**config.mk**
```make
export PLATFORM = ihp-sg13g2
export DESIGN_NAME = vs_piso_serializer
export DESIGN_NICKNAME = d
export VERILOG_FILES = /design/src/rtl/vs_ser_pkg.sv /design/src/rtl/vs_bit_counter.sv /design/src/rtl/vs_piso_serializer.sv
export SDC_FILE = /design/constraint.sdc
export NUM_CORES = 1
export LEC_CHECK = 0
export ABC_CLOCK_PERIOD_IN_PS = 2200
export BUFFER_PORTS_ARGS = -buffer_cell sg13g2_buf_1
export CAP_MARGIN = 20
export CORE_MARGIN = 20
export CORE_UTILIZATION = 28
export DETAILED_ROUTE_END_ITERATION = 10
export MAX_ROUTING_LAYER = Metal4
export PLACE_DENSITY = 0.56
export REMOVE_ABC_BUFFERS = 1
export SLEW_MARGIN = 20
export SYNTH_ARGS = -nofsm -noshare
export SYNTH_HDL_FRONTEND = slang
export SYNTH_SLANG_ARGS = --single-unit
export TNS_END_PERCENT = 10
```
**constraint.sdc**
```tcl
create_clock -name clock -period 2.2 [get_ports clock]
set_input_delay 0.44 -clock clock [delete_from_list [all_inputs] [get_ports clock]]
set_output_delay 0.44 -clock clock [all_outputs]
set_load 0.005 [all_outputs]
```
**src/rtl/vs_ser_pkg.sv**
```systemverilog
// Shared types and sizing helpers for the PISO serializer.
// Holds the FSM state encoding and the bit-counter width function.
package vs_ser_pkg;

    typedef enum logic {
        VS_SER_IDLE  = 1'b0,
        VS_SER_SHIFT = 1'b1
    } vs_ser_state_t;

    // Bits needed to count down from width-1 to 0; never narrower than one bit.
    function automatic int vs_ser_cnt_w(input int width);
        return (width > 2) ? $clog2(width) : 1;
    endfunction

endpackage

```
**src/rtl/vs_bit_counter.sv**
```systemverilog
// Down-counter tracking the remaining bits of the word being shifted out.
// Load has priority over decrement; is_zero marks the last bit of a word.
module vs_bit_counter
    import vs_ser_pkg::*;
#(
    parameter int WIDTH = 8,
    localparam int CW = vs_ser_cnt_w(WIDTH)
) (
    input  logic          clock,
    input  logic          reset_n,
    input  logic          load,
    input  logic [CW-1:0] load_val,
    input  logic          dec,
    output logic [CW-1:0] count,
    output logic          is_zero
);

    always_ff @(posedge clock or negedge reset_n) begin
        if (!reset_n) begin
            count <= '0;
        end else if (load) begin
            count <= load_val;
        end else if (dec) begin
            count <= count - CW'(1);
        end
    end

    assign is_zero = (count == '0);

endmodule

```
**src/rtl/vs_piso_serializer.sv**
```systemverilog
// Parallel-in serial-out shifter: word accepted on valid/ready, one bit per ser_en tick.
// First bit one cycle after accept; a new word can load on the last-bit tick, so frames have no gap.
module vs_piso_serializer
    import vs_ser_pkg::*;
#(
    parameter int WIDTH     = 8,
    parameter bit MSB_FIRST = 1'b1
) (
    input  logic             clock,
    input  logic             reset_n,
    input  logic [WIDTH-1:0] in_data,
    input  logic             in_valid,
    output logic             in_ready,
    input  logic             ser_en,
    output logic             ser_out,
    output logic             ser_frame,
    output logic             ser_first,
    output logic             done
);

    localparam int CW = vs_ser_cnt_w(WIDTH);
    localparam logic [CW-1:0] CNT_MAX = CW'(WIDTH - 1);

    vs_ser_state_t    state;
    logic [WIDTH-1:0] shreg;
    logic [WIDTH-1:0] shreg_next;
    logic             done_q;
    logic [CW-1:0]    count;
    logic             cnt_zero;
    logic             in_shift;
    logic             last_bit;
    logic             shift_bit;
    logic             accept;

    assign in_shift  = (state == VS_SER_SHIFT);
    assign last_bit  = in_shift && cnt_zero && ser_en;
    assign shift_bit = in_shift && ser_en && !cnt_zero;

    // Ready is also offered on the last-bit tick so back-to-back words leave no idle slot.
    assign in_ready = reset_n & ((state == VS_SER_IDLE) | last_bit);
    assign accept   = in_valid & in_ready;

    vs_bit_counter #(
        .WIDTH    (WIDTH)
    ) u_bit_counter (
        .clock    (clock),
        .reset_n  (reset_n),
        .load     (accept),
        .load_val (CNT_MAX),
        .dec      (shift_bit),
        .count    (count),
        .is_zero  (cnt_zero)
    );

    always_comb begin
        shreg_next = shreg;
        if (MSB_FIRST) begin
            shreg_next = {shreg[WIDTH-2:0], 1'b0};
        end else begin
            shreg_next = {1'b0, shreg[WIDTH-1:1]};
        end
    end

    always_ff @(posedge clock or negedge reset_n) begin
        if (!reset_n) begin
            state  <= VS_SER_IDLE;
            shreg  <= '0;
            done_q <= 1'b0;
        end else begin
            done_q <= last_bit;
            if (accept) begin
                shreg <= in_data;
                state <= VS_SER_SHIFT;
            end else if (last_bit) begin
                shreg <= '0;
                state <= VS_SER_IDLE;
            end else if (shift_bit) begin
                shreg <= shreg_next;
            end
        end
    end

    assign ser_frame = in_shift;
    assign ser_out   = in_shift & (MSB_FIRST ? shreg[WIDTH-1] : shreg[0]);
    assign ser_first = in_shift && (count == CNT_MAX);
    assign done      = done_q;

endmodule

```
==> results of run 1 <==
kinds of logic after synthesis:
group,share of synthesized area
flip-flops,0.556
AND/OR/NAND/NOR,0.158
XOR/XNOR,0.0127
AO/OA/AOI/OAI,0.201
multiplexers,0.0317
buffers and inverters,0.0412
worst max path at each step:
stage | from | endpoint | slack (ns) | cells after the start
2_1_floorplan | ser_en | in_ready | 0.91 | 3
3_3_place_gp | ser_en | in_ready | 0.68 | 5
3_5_place_dp | ser_en | in_ready | 0.66 | 5
4_1_cts | ser_en | in_ready | 0.65 | 5
5_1_grt | ser_en | in_ready | 0.55 | 5
6_report | ser_en | in_ready | 0.66 | 5
flip-flops by register name, summed over array words and instances, names as in the netlist:
register and count:
shreg 8, u_bit_counter.count 3, done 1, ser_frame 1
metrics by stage:
| stage | util | hold slack [ns] |
|---|---|---|
| 6_report | 0.341 | 0.337 |
| 3_5_place_dp | 0.333 | 0.319 |
| 3_3_place_gp | 0.333 | 0.314 |
| 2_1_floorplan | - | 0.284 |
| 5_1_grt | 0.341 | 0.360 |
| 4_1_cts | 0.341 | 0.336 |
worst min-delay path, cell delays in order (launching register included):
cell and delay, ns:
dfrbpq_1 0.20, a22oi_1 0.06, o21ai_1 0.05
per-layer routing:
layer,vias to the layer above,part of all wire
Metal2,239,0.53
Metal1,290,-
Metal4,0,0.022
Metal3,7,0.45
Metal5,-,0
power by group through the flow:
stage | Sequential (uW) | Combinational (uW) | Clock [uW]
finish | 501 | 187 | 77.7
global route | 508 | 213 | 85.7
CTS | 501 | 190 | 79.9
detailed placement | 508 | 188 | 0
global placement | 506 | 186 | 0
floorplan | 499 | 131 | 0
cell usage in the layout, fill, tap and decap left out:
cell type	n
nor2_1	4
nand2_1	3
nand4_1	2
a21oi_2	1
buf_1	19
buf_2	3
nor3_1	2
dfrbpq_1	13
nand2b_2	2
or2_1	1
nor2b_1	1
o21ai_1	8
a22oi_1	9
xnor2_1	1
mux2_1	2
inv_1	8
and4_2	1
a21oi_1	5
and2_1	3
area by class of cell:
cell class,count,area [um2]
fill,263,2520
timing repair buffer,19,138
clock buffer,3,27.2
clock inverter,1,5.44
inverter,7,38.1
multi-input combinational,45,463
sequential,13,637
==> impl_results.md, run 1 <==
* First-pass GRT wire length at between 3000 and 4000 um
* Reg2reg start: u_bit_counter.count[0]
* Worst-path clk slew at 0.07 ns
* CTS Hold Bufs at 0
* Placed Area at ~1300 um2
* Seq/Total Area, Yosys at 0.556
* # Taps at 0
* Die height at approximately 100 um
* I/O Buffers at 16
* Setup violators final at 0
* Syn-to-layout area delta at 14.1%
* Metal3 track demand over resource at 0.0451
* Diodes inserted at 0
* Final Cell Area at approximately 1300 um2
* CP required at ~1.8 ns
* RSZ-0062 raised after global routing: no
* Top cell family by delay on the critical path: compound AO/OA/AOI/OAI gates
* Rel. slew slack at 0.890
* Post-synthesis register bit count at 13
* H-tree depth at 1
* CTS tree: built
* Slowest CP cell: o21ai_1
* Fin crit share at 0.701
* Clock Tree Buf Depth at 2
* Worst endpoint data arrival time at approximately 1.1 ns
* Die Span X at around 100 um
* GRT overflow at 0
* Iteration-0 DRC count of the detailed router at 29
* Post-route ant nets at 0
* Hold path startpoint: shreg[6]
* Vias at between 500 and 600
* Vias in the first global route at roughly 540
* Initial core utilization at 0.299
* Post-Route WL at approximately 2200 um
* Final Wtd Congestion at between 0.5 and 0.6
* Synth cell count leaders: dfrbpq_1, a22oi_1, o21ai_1
* Synth area leaders: dfrbpq_1, a22oi_1, o21ai_1, a21oi_1, inv_1
* Hold path endpoint: shreg[6]
* Metal3 WL post-DR at 973 um
* Crit-path max FO at 6
* Mapped Cells at 66
* Metal2 Resource Use GR at 0.0765
* Seq pwr share at 0.654
* Final hold vios at 0
* DRT Pass-1 Iters at 4
* Max IR drop VDD at approximately 0.002 V
* Comb power frac at 0.244
* Pins over their fanout limit at 0
* Netlist cell types at 18
* Hold WC Path Type: flip-flop to flip-flop
* Reg2reg end: shreg[0]
* Metal4 GRT Util at 0
* Latest clock arrival within the worst-skew pair at roughly 0.18 ns
* CP endpoint kind: output pin
* Kind of critical path: input pin to output pin
* Final Critical Period at approximately 1.5 ns
* GR peak layer: Metal2
* Top FF cell, synth: dfrbpq_1
* Core region area at about 3800 um2
* Cell with the most instances after synthesis: dfrbpq_1
* Outcome: finished, final reports clean
* Post-CTS sizing at 0
* Setup crit start kind: input pin
* DP Wirelength at approximately 1700 um
* Largest net degree at the start of global routing at 9
* Cell Pwr Density at slightly below 600 nW/um2
* Depth of the most critical reg-to-reg path at 4
* Lkg Pwr at ~0.16 uW
* # placed instances at between 80 and 90
* Crit-path most repeated cell: buf_1
* Sw Ratio at 0.259
* Worst hold path cell count at 2
* Drc violations at 0
* Crit-path cells: buf_1 -> nand2b_2 -> o21ai_1 -> and2_1 -> buf_1
* R2R setup slack at around 1.1 ns
* Avg Inst Size Synth at 17.4 um2
* Share of cells above drive strength 1 at 0.0795
* WL per Instance at 24.5 um
* Max Cap Violations at 0
* Root Driver: buf_2
* Post-CTS setup buffers at 0
* Routed wl Metal4 at around 47 um
* Total power at approximately 770 uW
* Net Sw Power at about 200 uW
* TNS Setup at 0 ns
* Ys Warns at 1
* Setup WS pre-CTS at around 0.66 ns
* Synth Cell Area at ~1100 um2
* Clock power frac at 0.101
* Sink Count at 13
* Final nets at 101
* Rows at 16
* Final WS setup at between 0.6 and 0.7 ns
* Slew of the pin with the lowest slew margin at roughly 0.28 ns
* Synth area leader: dfrbpq_1
* Die Area at around 11000 um2
* IO Count at 17
* Fin Clk Skew at between 0.01 and 0.015 ns
* Slowest Stage Delay on Critical Path at roughly 0.26 ns
* Routed vias/inst at ~6.1
* Achievable Freq at between 600 and 700 MHz
* Tot GR Track Use at 0.0410
* Metal2 WL at between 1000 and 1500 um
* Final Slew Violations at 0
* Finished Layout Cells at between 80 and 90
* Initial antenna violation count at 0
* Synth top area share at 0.556
* TritonCTS Buffers at 3
* P_int at around 570 uW
* CP bufs+invs at 2
(Power assumes the default switching activity.)
==> run 2: changes to the inputs <==
ABC_CLOCK_PERIOD_IN_PS = 1500   (was 2200)
clock period = 1.5 ns   (was 2.2 ns; I/O delays follow)
==> run 2 against run 1 <==
Sequential cell count unchanged. Non-clock buffer count unchanged. Final area unchanged. Combinational power up 45%. Clock-buffer cell count unchanged. Critical endpoint unchanged. Sequential power up 47%.
==> impl_results.md, run 2 (synthesis results as in run 1) <==
* Post-Route WL at 2140 um (-0.88%)
* IO Count at 17 (unchanged)
* Achievable Freq at just over 700 MHz
* Highest-count cells in the layout ignoring fill and taps: buf_1, dfrbpq_1, a22oi_1
* Syn-to-layout area delta at 14.1% (unchanged)
* Lkg Pwr at 0.161 uW (+0.49%)
* GRT overflow at 0 (unchanged)
* I/O Buffers at 16 (unchanged)
* Crit-path max FO at 6 (unchanged)
* Max Cap Violations at 0 (unchanged)
* Comb power frac at 0.242 (-0.002)
* Most frequent standard cell in the layout excluding fill and tap cells: buf_1
* Clock Tree Buf Depth at 2 (unchanged)
* Setup violators final at 0 (unchanged)
* Max reg flops at 8 (unchanged)
* Kind of critical path: flip-flop to output pin
* Pins over their fanout limit at 0 (unchanged)
* Final Critical Period at between 1 and 1.5 ns
* Placed Area at 1280 um2 (unchanged)
* Die height at 104 um (unchanged)
* Cell Pwr Density at 855 nW/um2 (+46%)
* CP endpoint kind: output pin
* Drc violations at 0 (unchanged)
* Top cell family by delay on the critical path: simple AND/OR/NAND/NOR gates
* Max IR drop VDD at 0.00479 V (+130%)
* Initial antenna violation count at 0 (unchanged)
* DP Wirelength at 1690 um (-0.94%)
* Slew of the pin with the lowest slew margin at 0.288 ns (+0.0131 ns)
* Final hold vios at 0 (unchanged)
* Worst-path clk slew at 0.07 ns (about the same)
* Post-CTS sizing at 0 (unchanged)
* Fin crit share at 0.920
* Die Span X at 104 um (unchanged)
* Rows at 16 (unchanged)
* Initial core utilization at 0.299 (unchanged)
* Slowest CP cell: o21ai_1
* Final Wtd Congestion at 0.594 (about the same)
* Routed vias/inst at 5.83 (-4.3%)
* # Taps at 0 (unchanged)
* Clock power frac at 0.101 (about the same)
* Post-CTS setup buffers at 0 (unchanged)
* RSZ-0062 raised after global routing: no
* CTS Hold Bufs at 0 (unchanged)
* Final Slew Violations at 0 (unchanged)
* WL per Instance at 24.3 um (-0.88%)
* Share of cells above drive strength 1 at 0.0795 (unchanged)
* Top Registers: shreg (8), u_bit_counter.count (3)
* Sink Count at 13 (unchanged)
* Vias in the first global route at 568 (+5.8%)
* Die Area at 10800 um2 (unchanged)
* Fin Clk Skew at 0.00210 ns (-0.00941 ns)
* Root Driver: buf_2
* Slowest Stage Delay on Critical Path at 0.27 ns (about the same)
* TritonCTS Buffers at 3 (unchanged)
* TNS Setup at 0 ns (unchanged)
* Diodes inserted at 0 (unchanged)
* Setup crit start kind: flip-flop
* CP bufs+invs at 1 (-1)
* FILL cells at 259 (-1.5%)
* Outcome: finished, final reports clean
* Post-route ant nets at 0 (unchanged)
* DRT Pass-1 Iters at 4 (unchanged)
* Iteration-0 DRC count of the detailed router at 18 (-38%)
* Worst endpoint data arrival time at 1.08 ns (-0.02 ns)
* Reg with most FFs: shreg
* CTS tree: built
* Core region area at 3830 um2 (unchanged)
* Latest clock arrival within the worst-skew pair at 0.17 ns (about the same)
* CP required at 1.20 ns (-0.56 ns)
* Vias at 513 (-4.3%)
* Tot GR Track Use at 0.0432 (+0.00217)
* Final nets at 101 (unchanged)
* P_int at 832 uW (+47%)
* H-tree depth at 1 (unchanged)
* Final Cell Area at 1310 um2 (unchanged)
* Total power at 1120 uW (+46%)
* Multi-input logic area at 463 um2 (unchanged)
* Largest net degree at the start of global routing at 9 (unchanged)
* Sw Ratio at 0.256 (-0.00374)
* Sequential Area at 637 um2 (unchanged)
* Hold WC Path Type: input pin to flip-flop
* Rel. slew slack at 0.885 (-0.00521)
* Net Sw Power at 286 uW (+44%)
* Seq pwr share at 0.657 (+0.003)
* Crit-path cells: nand2b_2 -> o21ai_1 -> and2_1 -> buf_1
* First-pass GRT wire length at 3520 um (+2.9%)
run 2: cell counts in the layout (fill, tap and decap cells not counted):
Identical to the previous run, type by type.
run 2: through the flow:
stage          instances  hold slack [ns]  utilization  setup slack [ns]
4_1_cts               88            0.283        0.341             0.112
5_1_grt               88            0.290        0.341           0.00478
3_5_place_dp          84            0.317        0.333             0.212
3_3_place_gp          84            0.315        0.333             0.260
2_1_floorplan         65            0.284            -             0.493
6_report              88            0.288        0.341             0.121
run 2: cell type report:
| type | count | share of cell area |
|---|---|---|
| Timing Repair Buffer | 19 | 0.105 |
| Sequential cell | 13 | 0.487 |
| Multi-Input combinational cell | 45 | 0.354 |
| Inverter | 7 | 0.0291 |
| Clock inverter | 1 | 0.00416 |
| Clock buffer | 3 | 0.0208 |
run 2: power by group through the flow:
stage	combinational, uW	clock (uW)	sequential (uW)
CTS	274	116	734
global placement	270	0	745
detailed placement	273	0	745
global route	312	129	745
floorplan	191	0	732
finish	271	113	734
run 2: metal layers:
| metal | global-route usage | up-vias | wire, um |
|---|---|---|---|
| Metal2 | 0.0801 | 214 | 1130 |
| Metal1 | - | 290 | - |
| Metal4 | 0 | 0 | 56 |
| Metal5 | - | - | 0 |
| Metal3 | 0.0478 | 9 | 958 |
run 2: worst paths after layout:
path / from / endpoint / slack (ns) / cells past startpoint
max: u_bit_counter.count[0] / in_ready / 0.12 / 4
min: in_data[5] / shreg[5] / 0.29 / 3
max reg2reg: u_bit_counter.count[0] / shreg[0] / 0.35 / 4
min reg2reg: shreg[6] / shreg[6] / 0.34 / 2
max in group asynchronous: reset_n / shreg[5] / 0.62 / 3
min in group asynchronous: reset_n / u_bit_counter.count[1] / 0.41 / 1
run 2: worst reg2reg max path: cells and delay by family, from the launching register on:
kind               cells  stage delay [ns]
DFF                    1             0.24
muxes                  1             0.17
AOI/OAI and AO/OA      1             0.27
and+or+nand+nor        2             0.36
==> run 3: changes to the inputs <==
ABC_CLOCK_PERIOD_IN_PS = 1800   (was 1500)
PLACE_DENSITY = 0.44   (was 0.56)
clock period = 1.8 ns   (was 1.5 ns; I/O delays follow)
==> run 3 against run 2 <==
Setup slack better by 0.26 ns. Total power shrank 16%. Clock skew fell by 0.00051 ns. Combinational power decreased by 15%. Die area stayed put. Critical endpoint unchanged. Critical path type unchanged. First-iteration DRC count increased by 5.6%. Critical path depth did not move. Non-clock buffer count unchanged. Via count grew 3.5%. Clock power down 15%. Global-route usage shrank 0.14 points.
==> impl_results.md, run 3 (synthesis results as in run 1) <==
* Vias in the first global route at 590 (+3.9%)
* RSZ-0062 raised after global routing: no
* Vias at 531 (+3.5%)
* Root Driver: buf_2
* Latest clock arrival within the worst-skew pair at 0.17 ns (about the same)
* I/O Buffers at 16 (unchanged)
* IO Count at 17 (unchanged)
* # Taps at 0 (unchanged)
* Utilization after layout at 0.341 (unchanged)
* WL per Instance at 24.5 um (+0.51%)
* Final nets at 101 (unchanged)
* Fin Hold WS at 0.333 ns (+0.0448 ns)
* Initial core utilization at 0.299 (unchanged)
* Slowest CP cell: o21ai_1
* Highest-count cells in the layout ignoring fill and taps: buf_1, dfrbpq_1, a22oi_1
* Most frequent standard cell in the layout excluding fill and tap cells: buf_1
* Post-CTS sizing at 0 (unchanged)
* CP bufs+invs at 1 (unchanged)
* Share of cells above drive strength 1 at 0.0795 (unchanged)
* H-tree depth at 1 (unchanged)
* Max IR drop VDD at 0.00311 V (-35%)
* Setup crit start kind: flip-flop
* Worst endpoint data arrival time at 1.06 ns (-0.02 ns)
* Post-CTS setup buffers at 0 (unchanged)
* DRT Pass-1 Iters at 4 (unchanged)
* Tot GR Track Use at 0.0418 (-0.00136)
* Final WS setup at 0.385 ns (+0.264 ns)
* Max Cap Violations at 0 (unchanged)
* TritonCTS Buffers at 3 (unchanged)
* Diodes inserted at 0 (unchanged)
* Sink Count at 13 (unchanged)
* Slowest Stage Delay on Critical Path at 0.26 ns (about the same)
* Setup violators final at 0 (unchanged)
* Routed wl Metal4 at 43 um (-23%)
* Iteration-0 DRC count of the detailed router at 19 (+1)
* Hold WC Path Type: flip-flop to flip-flop
* Top layer used by detailed routing: Metal4
* DP Wirelength at 1690 um (-0.42%)
* TNS Setup at 0 ns (unchanged)
* First-pass GRT wire length at 3480 um (-1.0%)
* CP required at 1.44 ns (+0.24 ns)
* Routed vias/inst at 6.03 (+3.5%)
* Crit-path max FO at 6 (unchanged)
* Die Area at 10800 um2 (unchanged)
* Post-route ant nets at 0 (unchanged)
* Achievable Freq at between 700 and 800 MHz
* Final Slew Violations at 0 (unchanged)
* Max reg flops at 8 (unchanged)
* Metal3 WL post-DR at 1010 um (+5.5%)
* Clock Tree Buf Depth at 2 (unchanged)
* Metal2 WL at 1100 um (-2.7%)
* Drc violations at 0 (unchanged)
* Kind of critical path: flip-flop to output pin
* Rows at 16 (unchanged)
* Reg with most FFs: shreg
* Cell Pwr Density at 715 nW/um2 (-16%)
* CTS tree: built
* Final Wtd Congestion at 0.590 (-0.71%)
* Placed Area at 1280 um2 (unchanged)
* Worst-path clk slew at 0.08 ns (about the same)
* Die Span X at 104 um (unchanged)
* Rel. slew slack at 0.889 (+0.00374)
* Slew of the pin with the lowest slew margin at 0.279 ns (-0.00937 ns)
* FILL cells at 263 (+1.5%)
* Lkg Pwr at 0.159 uW (-0.74%)
* Post-Route WL at 2150 um (+0.51%)
* Syn-to-layout area delta at 14.1% (unchanged)
* Final hold vios at 0 (unchanged)
* Fin Clk Skew at 0.00159 ns (-0.000511 ns)
* CTS Hold Bufs at 0 (unchanged)
* GRT overflow at 0 (unchanged)
* Largest net degree at the start of global routing at 8 (-1)
* Crit-path cells: nand2b_2 -> o21ai_1 -> and2_1 -> buf_1
* CP endpoint kind: output pin
* Fin crit share at 0.786
* Top cell family by delay on the critical path: simple AND/OR/NAND/NOR gates
* Core region area at 3830 um2 (unchanged)
* Final Cell Area at 1310 um2 (unchanged)
* Final Critical Period at 1.42 ns
* Outcome: finished, final reports clean
* Top Registers: shreg (8), u_bit_counter.count (3)
* Initial antenna violation count at 0 (unchanged)
* Die height at 104 um (unchanged)
* Pins over their fanout limit at 0 (unchanged)
* Setup WS pre-CTS at 0.406 ns (+0.194 ns)
-- run 3: cell counts in the layout (fill, tap and decap cells not counted) --
No cell type changed its count.
-- run 3: where the power goes --
part / switching [uW] / total (uW) / internal (uW)
clock: 61.0 / 96.5 / 35.3
combinational: 123 / 229 / 105
sequential: 57.6 / 610 / 552
-- run 3: worst paths after layout --
path | endpoint | slack (ns) | startpoint | cells past startpoint
min reg2reg | shreg[4] | 0.33 | shreg[4] | 2
min | shreg[4] | 0.33 | shreg[4] | 2
min in group asynchronous | u_bit_counter.count[2] | 0.47 | reset_n | 1
max in group asynchronous | shreg[5] | 0.84 | reset_n | 3
max reg2reg | shreg[0] | 0.68 | u_bit_counter.count[0] | 4
max | in_ready | 0.38 | u_bit_counter.count[0] | 4
-- run 3: per-layer routing --
layer   vias up  GRT usage
Metal3        7     0.0491
Metal4        0    0.00137
Metal5        -          -
Metal2      235     0.0724
Metal1      289          -
-- run 3: stage by stage --
stage	std cells	total power [uW]
2_1_floorplan	65	770
3_3_place_gp	84	850
3_5_place_dp	84	851
4_1_cts	88	943
5_1_grt	88	993
6_report	88	935
-- run 3: cell type report --
cell class,count,area (um2),area share
clock buffer,3,27.2,0.0208
timing repair buffer,19,138,0.105
clock inverter,1,5.44,0.00416
multi-input combinational,45,463,0.354
inverter,7,38.1,0.0291
sequential,13,637,0.487
-- run 3: worst reg2reg max path: cells and delay by family (launching register included) --
kind / cells / stage delay, ns
AOI/OAI and AO/OA: 1 / 0.26
DFF: 1 / 0.24
muxes: 1 / 0.17
and+or+nand+nor: 2 / 0.34
